$ cat src/rtl/systolic_ctrl.sv
// Sequencer for an N x N systolic MAC grid: clears the accumulators, drives the
// skewed operand feed (per-lane enables and indices) and hands result rows out.

module systolic_ctrl_lane #(
  parameter int KW   = 5,
  parameter int TW   = 6,
  parameter int LANE = 0
) (
  input  logic          feed_i,
  input  logic [TW-1:0] t_i,
  input  logic [KW-1:0] kq_i,
  output logic          en_o,
  output logic [KW-1:0] idx_o
);
  localparam logic [TW:0] LO = (TW+1)'(LANE);

  logic [TW:0] off;

  // t < LANE wraps to a huge offset, so one compare covers both window edges.
  assign off   = {1'b0, t_i} - LO;
  assign en_o  = feed_i && (off < (TW+1)'(kq_i));
  assign idx_o = en_o ? off[KW-1:0] : '0;
endmodule

module systolic_ctrl #(
  parameter  int N    = 4,
  parameter  int KMAX = 16,
  parameter  int KW   = 5,
  parameter  int TW   = 6,
  localparam int RW   = (N > 1) ? $clog2(N) : 1
) (
  input  logic            clk,
  input  logic            reset,
  input  logic            start,
  input  logic [KW-1:0]   k_len,
  output logic            busy,
  output logic            arr_clr,
  output logic [TW-1:0]   feed_t,
  output logic [N-1:0]    row_en,
  output logic [N-1:0]    col_en,
  output logic [N*KW-1:0] a_idx,
  output logic [N*KW-1:0] b_idx,
  output logic            res_valid,
  input  logic            res_ready,
  output logic [RW-1:0]   res_row,
  output logic            done
);
  typedef enum logic [2:0] {
    S_IDLE,
    S_CLEAR,
    S_FEED,
    S_READ,
    S_DONE
  } state_t;

  localparam logic [KW-1:0] KMAX_K = KW'(KMAX);
  localparam logic [TW-1:0] SKEW   = TW'(2*N-3);
  localparam logic [RW-1:0] LAST_R = RW'(N-1);

  state_t        state_q, state_d;
  logic [KW-1:0] kq_q, kq_d;
  logic [TW-1:0] t_q, t_d;
  logic [RW-1:0] r_q, r_d;
  logic          clr_q, clr_d;

  logic [TW-1:0] t_last;
  logic          feed_act;
  logic [N-1:0]  lane_en;
  logic [N*KW-1:0] lane_idx;

  assign t_last   = TW'(kq_q) + SKEW;
  assign feed_act = (state_q == S_FEED);

  always_ff @(posedge clk or posedge reset) begin
    if (reset) begin
      state_q <= S_IDLE;
      kq_q    <= '0;
      t_q     <= '0;
      r_q     <= '0;
      clr_q   <= 1'b0;
    end else begin
      state_q <= state_d;
      kq_q    <= kq_d;
      t_q     <= t_d;
      r_q     <= r_d;
      clr_q   <= clr_d;
    end
  end

  always_comb begin
    state_d = state_q;
    kq_d    = kq_q;
    t_d     = t_q;
    r_d     = r_q;
    clr_d   = 1'b0;
    case (state_q)
      S_IDLE: begin
        if (start) begin
          // Out-of-range K is clamped so the step counter can never wrap.
          kq_d    = (k_len > KMAX_K) ? KMAX_K : k_len;
          clr_d   = 1'b1;
          state_d = S_CLEAR;
        end
      end
      S_CLEAR: begin
        t_d     = '0;
        r_d     = '0;
        state_d = (kq_q == '0) ? S_READ : S_FEED;
      end
      S_FEED: begin
        if (t_q == t_last) begin
          t_d     = '0;
          r_d     = '0;
          state_d = S_READ;
        end else begin
          t_d = t_q + 1'b1;
        end
      end
      S_READ: begin
        if (res_ready) begin
          if (r_q == LAST_R) begin
            r_d     = '0;
            state_d = S_DONE;
          end else begin
            r_d = r_q + 1'b1;
          end
        end
      end
      S_DONE:  state_d = S_IDLE;
      default: state_d = S_IDLE;
    endcase
  end

  // Row and column lanes share the same skew rule, so one lane array serves both.
  for (genvar i = 0; i < N; i++) begin : g_lane
    systolic_ctrl_lane #(.KW(KW), .TW(TW), .LANE(i)) u_lane (
      .feed_i (feed_act),
      .t_i    (t_q),
      .kq_i   (kq_q),
      .en_o   (lane_en[i]),
      .idx_o  (lane_idx[i*KW +: KW])
    );
  end

  assign busy      = (state_q != S_IDLE);
  assign arr_clr   = clr_q;
  assign feed_t    = feed_act ? t_q : '0;
  assign row_en    = lane_en;
  assign col_en    = lane_en;
  assign a_idx     = lane_idx;
  assign b_idx     = lane_idx;
  assign res_valid = (state_q == S_READ);
  assign res_row   = (state_q == S_READ) ? r_q : '0;
  assign done      = (state_q == S_DONE);
endmodule
$ cat config.mk
export PLATFORM = ihp-sg13g2
export DESIGN_NAME = systolic_ctrl
export DESIGN_NICKNAME = d
export VERILOG_FILES = /design/src/rtl/systolic_ctrl.sv
export SDC_FILE = /design/constraint.sdc
export NUM_CORES = 1
export LEC_CHECK = 0
export ABC_AREA = 1
export BUFFER_PORTS_ARGS = -buffer_cell sg13g2_buf_2
export CAP_MARGIN = 5
export CORE_UTILIZATION = 33
export CTS_CLUSTER_DIAMETER = 120
export DETAILED_ROUTE_END_ITERATION = 8
export HOLD_SLACK_MARGIN = 0.05
export SLEW_MARGIN = 20
export SYNTH_ARGS = -nofsm -noshare
export SYNTH_HDL_FRONTEND = slang
export SYNTH_SLANG_ARGS = --single-unit
$ cat constraint.sdc
create_clock -name clk -period 2.5 [get_ports clk]
set_clock_uncertainty 0.2 [all_clocks]
set_input_delay 0.5 -clock clk [delete_from_list [all_inputs] [get_ports clk]]
set_output_delay 0.5 -clock clk [all_outputs]
set_load 0.03 [all_outputs]
==> results of run 1 <==
synth_stat cells, drive strengths merged:
library cell / instances / area (µm²)
a21oi: 13 / 117.9
a22oi: 2 / 21.70
and3: 1 / 12.70
buf: 32 / 288.5
dfrbpq: 17 / 832.8
inv: 35 / 194.1
nand2: 60 / 435.5
nand2b: 8 / 78.02
nand3: 12 / 108.9
nand4: 2 / 21.77
nor2: 50 / 377.4
nor2b: 2 / 21.77
nor3: 12 / 108.9
o21ai: 16 / 145.2
xnor2: 10 / 145.2
state kept, by name (all words and copies together) (netlist names):
| name | count |
|---|---|
| arr_clr | 1 |
| t_q | 6 |
| kq_q | 5 |
| state_q | 3 |
| r_q | 2 |
layout by cell type (no fill, tap or decap):
cell type   n
nor2_1     46
inv_2       2
nor2b_2     1
nor2b_1     1
buf_1       7
nor3_1     12
buf_2      68
and3_1      1
o21ai_1    16
a22oi_1     2
a21oi_1    13
nand4_1     2
dfrbpq_1   17
nand2_1    60
buf_4       5
inv_1      36
nor2_2      4
nand3_1    12
xnor2_1    10
nand2b_1    7
nand2b_2    1
logic make-up (layout without fill, tap and decap cells):
kind of cell / after synthesis / in the layout / share of synthesized area, %
xor gates and xnor gates: 10 / 10 / 4.988
AOI/OAI and AO/OA: 31 / 31 / 9.786
buffers and inverters: 67 / 118 / 16.58
and+or+nand+nor: 147 / 147 / 40.03
DFF: 17 / 17 / 28.62
worst min-delay path, cell delays in order, from the launching register on:
cell and delay (ns):
dfrbpq_1 0.18, nand2_1 0.04, nand2_1 0.04
power breakdown:
| group | switching (W) | internal (W) |
|---|---|---|
| Combinational | 0.000923 | 0.000427 |
| Sequential | 0.0000806 | 0.000513 |
| Clock | 0.0000681 | 0.0000770 |
| Total | 0.00107 | 0.00102 |
routing by layer:
layer,track usage [%],vias up,share of wire [%]
Metal2,14.51,794,52
Metal5,0,-,0
Metal3,9.637,16,47
Metal4,0,0,0.65
Metal1,-,939,-
path summary, 6_finish.rpt:
check / depth (start not counted) / start / slack [ns] / to
setup / recovery: 8 / t_q[1] / 0.19 / b_idx[5]
max in group asynchronous: 3 / reset / 1.49 / t_q[0]
setup reg to reg: 11 / t_q[1] / 0.91 / t_q[5]
min in group asynchronous: 2 / reset / 0.33 / state_q[0]
hold / removal: 2 / r_q[1] / 0.09 / r_q[1]
hold reg to reg: 2 / r_q[1] / 0.09 / r_q[1]
layout make-up:
type,count,share of cell area [%]
multi-input combinational,188,47.21
clock inverter,3,0.4834
clock buffer,5,2.148
sequential,17,24.65
timing repair buffer,75,19.76
inverter,35,5.747
stage by stage:
stage          hold slack, ns  util (%)
3_5_place_dp          0.08650     38.74
4_1_cts               0.09244     39.79
6_report              0.09004     39.79
3_3_place_gp          0.08056     38.74
2_1_floorplan         0.06581         -
5_1_grt                0.1213     39.79
==> metrics.cfg, run 1 <==
[flow_run]
drv_cap = 0

[cells_and_area]
antennaDiodeCount = 0
final_cells = 323
nFillCells = 593
drive_gt1_share_pct = 25.08
multi_input_area_um2 = 1595
area_growth_syn_to_layout_pct = 16.08
nNetsFinal = 331
fin_area_um2 = 3378
seqCellArea_um2 = 832.8

[timing]
max_freq_mhz = 432.7
fin_crit_sh_pct = 92.45
setup_slack_ns = 0.1888
hold_viol = 0
fin_setup_tns_ns = 0
slew_violations = 0
rsz0062_at_grt = no
slew_headroom_pct = 88.79
drv_fanout = 0
setup_violations = 0
layout_min_cycle_time_ns = 2.311
tightest_slew_ns = 0.2811

[clock_tree]
cts.sinks = 17
post_cts.repair.setup_buffers = 0
cts_buffers = 5
post_cts_resized = 0
cts-root-buf = buf_4
clk_path_buf_depth = 2
htreeDepth = 2
tritoncts = done
clock_latency_ns = 0.19
hold_buffers = 0
clk_pin_slew_worst_paths_ns = 0.04

[logic_synthesis]
synth_fp_nets = 281
syn_area_um2 = 2910
ys_ff_latch = 17
synth_cell_types = 22
ys_seq_area_share_pct = 28.62
avgSynthCellArea_um2 = 10.70
ys.warnings.count = 1
syn_inst = 272

[worst_setup_path]
worst_path_max_delay_cell = dfrbpq_1
critPathLaunchType = register
worst-path-buf-inv = 2
critPathArrivalTime_ns = 1.61
cp-end-kind = output port
crit_required_ns = 1.80
slowest_delay_ns = 0.22
crit_family = simple AND/OR/NAND/NOR gates
crit_chain = buf_1 > nor2_2 > nand3_1 > nor2_2 > xnor2_1 > nand3_1 > nor3_1 > buf_2
crit_fanout = 6
critPathKind = reg2out

[pwr]
power_density_nw_per_um2 = 618.5
vdd_ir_drop_max_mv = 5.834
total_power_w = 0.002089
power.leakage_nw = 327.7

[grt]
grt.overflow.total = 0
grt_pass1_wl_mm = 10.99
grt_max_degree = 9
grt_pass1_vias = 1788
antenna_found_initial = 0
grt_use_total_pct = 5.899

[route]
avgRoutedWirePerCell_um = 21.91
drt-total-wl_mm = 7.076
drt-initial-drc-count = 71
drc = 0
avgViaCountPerCell = 5.415
metal2Wirelength_mm = 3.684
dr_wl_metal3_mm = 3.346
route.metal4.wl_um = 46
routed-via-count = 1749
dr.pass1.iters = 4
ant_nets = 0

[place]
postPlaceCellArea_um2 = 3290
dp_slack_ns = 0.4015
numPortBuffers = 68
placedCellCount = 315
place_congestion = 0.4969
hpwl_mm = 5.937

[status]
run_status = complete, no violations

[die]
dieHeight_um = 128.9
fp.dieW_um = 128.9
start_util_pct = 34.27
num_rows = 24
io_pins = 69
tapCellCount = 0
core_um2 = 8491
die-area_um2 = 16620

[hold_path]
hold_path.class = reg2reg

(Power assumes the default switching activity.)
==> run 2: changes to the inputs <==
CTS_CLUSTER_SIZE = 6   (was not set)
clock period = 2.4 ns   (was 2.5 ns; I/O delays follow)
==> run 2 against run 1 <==
  * Critical path depth is 1 lower
  * Clock-buffer cell count did not move
  * Power increased by 4.7%
  * Cell count increased by 0.31%
  * Register-to-register slack worse by 0.16 ns
  * Clock power hardly changed
  * Routed wire length is 0.27% lower
  * Hold slack got worse by 0.0018 ns
  * Critical path type unchanged
==> metrics.cfg, run 2 (synthesis gave the netlist of run 1 again) <==
[status]
run_status = complete, no violations  ; unchanged

[die]
fp.dieW_um = 128.9  ; unchanged
start_util_pct = 34.27  ; unchanged
io_pins = 69  ; unchanged
core_um2 = 8491  ; unchanged
num_rows = 24  ; unchanged
dieHeight_um = 128.9  ; unchanged
die-area_um2 = 16620  ; unchanged
tapCellCount = 0  ; unchanged

[clock_tree]
cts-root-buf = buf_4  ; unchanged
post_cts.repair.setup_buffers = 0  ; unchanged
clock_latency_ns = 0.18  ; was 0.19 ns
cts_buffers = 5  ; unchanged
cts.sinks = 17  ; unchanged
clk_pin_slew_worst_paths_ns = 0.04  ; about the same
hold_buffers = 0  ; unchanged
post_cts_resized = 0  ; unchanged
htreeDepth = 2  ; unchanged
tritoncts = done  ; unchanged
clk_path_buf_depth = 2  ; unchanged

[timing]
setup_violations = 0  ; unchanged
drv_fanout = 0  ; unchanged
slew_headroom_pct = 89.44  ; was 88.79%
rsz0062_at_grt = no  ; unchanged
slew_violations = 0  ; unchanged
fin_crit_sh_pct = 92.11
tightest_slew_ns = 0.2648  ; was 0.2811 ns
max_freq_mhz = 452.3
fin_setup_tns_ns = 0  ; unchanged
layout_min_cycle_time_ns = 2.211
hold_viol = 0  ; unchanged

[grt]
antenna_found_initial = 0  ; unchanged
grt_pass1_vias = 1715  ; was 1788
grt_max_degree = 9  ; unchanged
grt_use_total_pct = 5.805  ; was 5.899%
metal2_usage_pct = 14.13  ; was 14.51%
busiest_layer = Metal2  ; unchanged
grt.overflow.total = 0  ; unchanged
grtUsagemetal3_pct = 9.593  ; was 9.637%
grt_pass1_wl_mm = 10.80  ; was 10.99 mm
grtUsagemetal4_pct = 0  ; unchanged

[cells_and_area]
drive_gt1_share_pct = 25.31  ; was 25.08%
layout_common_cells = 68 x buf_2, 60 x nand2_1, 46 x nor2_1  ; unchanged
largest_reg_flops = 6  ; unchanged
largest_register = t_q  ; unchanged
final_cells = 324  ; was 323
area_growth_syn_to_layout_pct = 16.58  ; was 16.08%
fin_area_um2 = 3393  ; was 3378 µm²
final_common_cell = buf_2  ; unchanged
top_regs = t_q x6, kq_q x5, state_q x3  ; unchanged
antennaDiodeCount = 0  ; unchanged
nNetsFinal = 332  ; was 331

[worst_setup_path]
critPathArrivalTime_ns = 1.53  ; was 1.61 ns
worst_path_max_delay_cell = dfrbpq_1  ; unchanged
slowest_delay_ns = 0.24  ; was 0.22 ns
critPathKind = reg2out  ; unchanged
crit_required_ns = 1.72  ; was 1.80 ns
critPathLaunchType = register  ; unchanged
crit_chain = nor2_2 > nand3_1 > nor2_2 > xnor2_1 > nand3_1 > nor3_1 > buf_2  ; was buf_1 > nor2_2 > nand3_1 > nor2_2 > xnor2_1 > nand3_1 > nor3_1 > buf_2
cp-end-kind = output port  ; unchanged
crit_fanout = 6  ; unchanged

[route]
drt-total-wl_mm = 7.057  ; was 7.076 mm
avgRoutedWirePerCell_um = 21.78  ; was 21.91 µm
avgViaCountPerCell = 5.451  ; was 5.415
routed-via-count = 1766  ; was 1749
ant_nets = 0  ; unchanged
dr.pass1.iters = 4  ; unchanged
drt-initial-drc-count = 82  ; was 71
drc = 0  ; unchanged

[pwr]
total_power_w = 0.002188  ; was 0.002089 W
vdd_ir_drop_max_mv = 7.380  ; was 5.834 mV
power.leakage_nw = 323.3  ; was 327.7 nW
power_density_nw_per_um2 = 644.8  ; was 618.5 nW/µm²

[place]
postPlaceCellArea_um2 = 3290  ; unchanged
placedCellCount = 315  ; unchanged
hpwl_mm = 5.933  ; was 5.937 mm
place_congestion = 0.4968  ; was 0.4969
numPortBuffers = 68  ; unchanged

[hold_path]
hold_path.class = reg2reg  ; unchanged

[flow_run]
drv_cap = 0  ; unchanged

==> run 2: area by class of cell <==
cell class	count	area, µm²
Clock buffer	5	72.58
Clock inverter	3	16.33
Fill cell	607	5098
Inverter	35	194.1
Multi-Input combinational cell	188	1595
Sequential cell	17	832.8
Timing Repair Buffer	76	682.2
==> run 2: stage by stage <==
stage	hold WS, ns	setup slack (ns)	utilization [%]
6_report	0.08825	0.1893	39.96
5_1_grt	0.1101	0.01041	39.96
4_1_cts	0.09193	0.1530	39.79
3_5_place_dp	0.08088	0.3646	38.74
3_3_place_gp	0.08246	0.3565	38.74
2_1_floorplan	0.06581	0.2458	-
==> run 2: critical path, delay by kind of cell, from the launching register on <==
family	cells	cell delay, ns
buffers and inverters	1	0.17
and+or+nand+nor	5	0.84
xor gates and xnor gates	1	0.09
DFF	1	0.24
==> run 2: report_power, final <==
| part | internal [W] | switching (W) |
|---|---|---|
| Combinational | 0.000456 | 0.000972 |
| Sequential | 0.000535 | 0.0000791 |
| Clock | 0.0000801 | 0.0000653 |
| Total | 0.00107 | 0.00112 |
==> run 2: worst paths after layout <==
kind                       endpoint  slack (ns)    from  cells past startpoint
setup / recovery           a_idx[7]        0.19  t_q[2]                      7
max in group asynchronous    r_q[0]        1.35   reset                      3
min in group asynchronous   arr_clr        0.40   reset                      2
hold / removal               r_q[1]        0.09  r_q[1]                      2
setup reg to reg             t_q[4]        0.75  t_q[1]                     11
hold reg to reg              r_q[1]        0.09  r_q[1]                      2
==> run 2: routing by layer <==
metal	wire length, µm	vias to the layer above
Metal1	-	937
Metal2	3537	785
Metal3	3333	38
Metal4	151	6
Metal5	35	-
==> run 3: changes to the inputs <==
ABC_AREA = 0   (was 1)
==> run 3 against run 2 <==
  * Hold slack gained 0.046 ns
  * Area after synthesis grew 18%
  * Via count is 22% higher
  * Sequential share of layout area down 3.8 points
==> metrics.cfg, run 3 <==
[cells_and_area]
fin_area_um2 = 4052  ; was 3393 µm²
largest_reg_flops = 6  ; unchanged
final_common_cell = buf_2  ; unchanged
antennaDiodeCount = 0  ; unchanged
layout_common_cells = 76 x buf_2, 30 x o21ai_1, 27 x nand2_1  ; was 68 x buf_2, 60 x nand2_1, 46 x nor2_1
largest_register = t_q  ; unchanged
area_growth_syn_to_layout_pct = 17.96  ; was 16.58%
post-route-util_pct = 40.51  ; was 39.96%
top_regs = t_q x6, kq_q x5, state_q x3  ; unchanged
nNetsFinal = 367  ; was 332
drive_gt1_share_pct = 29.53  ; was 25.31%

[logic_synthesis]
synthTopCellsByCount = 36 x buf_1, 30 x o21ai_1, 27 x nand2_1  ; was 60 x nand2_1, 46 x nor2_1, 33 x inv_1
synth_mux_area_share_pct = 2.113  ; was 0%
avgSynthCellArea_um2 = 11.60  ; was 10.70 µm²
synth.largest_area_cell = dfrbpq_1  ; unchanged
synth_ff_type = dfrbpq_1  ; unchanged
synth_comb_area_leader = simple AND/OR/NAND/NOR gates  ; unchanged
ys_ff_latch = 17  ; unchanged
yosysTopAreaCellShare_pct = 24.25  ; was 28.62%
synth.top_cells.by_area = dfrbpq_1 24%, o21ai_1 7.9%, buf_1 7.6%  ; was dfrbpq_1 29%, nand2_1 15%, nor2_1 11%
ys_seq_area_share_pct = 24.25  ; was 28.62%
synth_xor_area_share_pct = 3.381  ; was 4.988%
ys.warnings.count = 1  ; unchanged
yosysMostFrequentCell = buf_1  ; was nand2_1
synthSimpleGateAreaFrac_pct = 37.40  ; was 40.03%
syn_area_um2 = 3435  ; was 2910 µm²
syn_inst = 296  ; was 272
synth_fp_nets = 305  ; was 281
synth_compound_area_share_pct = 17.75  ; was 9.786%
synth_cell_types = 32  ; was 22

[pwr]
comb_power_share_pct = 62.9  ; was 65.3%
p_seq_share_pct = 29.6  ; was 28.1%
vdd_ir_drop_max_mv = 9.179  ; was 7.380 mV
switchingPower_w = 0.0009618  ; was 0.001116 W
pwr-share-clk_pct = 7.5  ; was 6.7%
power_density_nw_per_um2 = 502.0  ; was 644.8 nW/µm²
intPower_w = 0.001072  ; was 0.001071 W
power.leakage_nw = 382.4  ; was 323.3 nW
p_sw_share_pct = 47.29  ; was 51.03%

[worst_setup_path]
cp-end-kind = output port  ; unchanged
critPathLaunchType = register  ; unchanged
rrSetupSlack_ns = 0.56  ; was 0.75 ns
critPathKind = reg2out  ; unchanged
crit_required_ns = 1.72  ; about the same
crit_fanout = 8  ; was 6
critPathArrivalTime_ns = 1.61  ; was 1.53 ns

[clock_tree]
clk_pin_slew_worst_paths_ns = 0.04  ; about the same
cts.sinks = 17  ; unchanged
tritoncts = done  ; unchanged
htreeDepth = 2  ; unchanged
clk_path_buf_depth = 2  ; unchanged
cts-root-buf = buf_4  ; unchanged
cts_buffers = 5  ; unchanged
clock_latency_ns = 0.19  ; was 0.18 ns
hold_buffers = 0  ; unchanged

[die]
fp.dieW_um = 137.0  ; was 128.9 µm
start_util_pct = 34.34  ; was 34.27%
num_rows = 26  ; was 24
io_pins = 69  ; unchanged
dieHeight_um = 137.0  ; was 128.9 µm
core_um2 = 10000  ; was 8491 µm²
die-area_um2 = 18770  ; was 16620 µm²
tapCellCount = 0  ; unchanged

[place]
numPortBuffers = 68  ; unchanged
hpwl_mm = 7.055  ; was 5.933 mm
postPlaceCellArea_um2 = 3821  ; was 3290 µm²
dp_slack_ns = 0.2453  ; was 0.3646 ns
place_congestion = 0.5338  ; was 0.4968

[route]
routed-via-count = 2162  ; was 1766
avgRoutedWirePerCell_um = 23.99  ; was 21.78 µm
drt-initial-drc-count = 116  ; was 82
dr_wl_metal3_mm = 3.814  ; was 3.333 mm
metal2Wirelength_mm = 4.461  ; was 3.537 mm
dr.pass1.iters = 4  ; unchanged
ant_nets = 0  ; unchanged
drt-total-wl_mm = 8.612  ; was 7.057 mm
route.metal4.wl_um = 336  ; was 151 µm
drc = 0  ; unchanged
avgViaCountPerCell = 6.022  ; was 5.451

[grt]
grt.overflow.total = 0  ; unchanged
grt_pass1_wl_mm = 13.26  ; was 10.80 mm
grt_max_degree = 9  ; unchanged
antenna_found_initial = 0  ; unchanged
grt_use_total_pct = 5.999  ; was 5.805%
grt_pass1_vias = 2080  ; was 1715

[timing]
setup_slack_ns = 0.1073  ; was 0.1893 ns
drv_fanout = 0  ; unchanged
slew_violations = 0  ; unchanged
max_freq_mhz = 436.2  ; was 452.3 MHz
fin_setup_tns_ns = 0  ; unchanged
hold_viol = 0  ; unchanged
setup_violations = 0  ; unchanged
layout_min_cycle_time_ns = 2.293  ; was 2.211 ns
tightest_slew_ns = 0.3156  ; was 0.2648 ns
fin_crit_sh_pct = 95.53  ; was 92.11%
slew_headroom_pct = 87.42  ; was 89.44%

[status]
run_status = complete, no violations  ; unchanged

[hold_path]
hold_path.class = reg2reg  ; unchanged

[flow_run]
drv_cap = 0  ; unchanged

run 3: cell types whose count changed after synthesis, moves of 9 or more:
| cell | change |
|---|---|
| a21oi_1 | +10 |
| and2_1 | +15 |
| inv_1 | -20 |
| nand2_1 | -33 |
| nand2b_1 | +11 |
| nor2_1 | -20 |
| nor2b_1 | +9 |
| o21ai_1 | +14 |
run 3: final timing paths:
path / end / from / cells past startpoint
hold / removal: t_q[5] / t_q[4] / 2
setup / recovery: a_idx[16] / t_q[1] / 10
min in group asynchronous: r_q[0] / reset / 2
hold reg to reg: t_q[5] / t_q[4] / 2
max in group asynchronous: t_q[0] / reset / 3
setup reg to reg: r_q[0] / t_q[4] / 9
run 3: per-stage QoR:
stage          hold WS, ns  total power (W)  std cells
6_report            0.1345         0.002034        359
5_1_grt             0.1591         0.002179        359
3_3_place_gp        0.1146         0.001806        346
2_1_floorplan       0.1007         0.001549        296
4_1_cts             0.1366         0.001972        354
3_5_place_dp        0.1242         0.001818        346
run 3: cell type report:
type                            count  area, µm²
Clock inverter                      3      16.33
Fill cell                         690       5949
Inverter                           13      70.76
Sequential cell                    17      841.9
Multi-Input combinational cell    218       2157
Timing Repair Buffer              103      892.7
Clock buffer                        5      72.58
run 3: routing by layer:
layer,vias up,global-route usage [%],part of all wire [%]
Metal5,-,0,0
Metal4,0,0,3.9
Metal3,74,9.515,44
Metal2,982,15.18,52
Metal1,1106,-,-
run 3: power by group through the flow:
stage / combinational [W] / clock, W / sequential (W)
after floorplan: 0.000992 / 0 / 0.000557
after global placement: 0.00121 / 0 / 0.000598
after detailed placement: 0.00122 / 0 / 0.000598
after CTS: 0.00122 / 0.000154 / 0.000594
after global routing: 0.00140 / 0.000166 / 0.000614
final: 0.00128 / 0.000152 / 0.000602
run 3: cells by family (layout without fill, tap and decap cells):
group,count (synthesis),in the layout
muxes,4,4
AOI/OAI and AO/OA,63,63
and+or+nand+nor,143,143
xor gates and xnor gates,8,8
buffers and inverters,61,124
DFF,17,17
run 3: worst max-delay path, cell delays in order, from the launching register on:
cell,delay [ns]
dfrbpq_2,0.23
buf_2,0.14
a21oi_2,0.10
a221oi_1,0.18
and4_1,0.20
nor3_1,0.06
nor3_2,0.08
a22oi_1,0.10
buf_4,0.11
nor2_1,0.08
buf_2,0.14
run 3: what timing repair did:
item / 4_1_cts / 5_1_grt
hold endpoints to repair: 0 / 0
setup buffers: 0 / 5
setup endpoints to repair: 0 / 30
gates resized for setup: 0 / 25
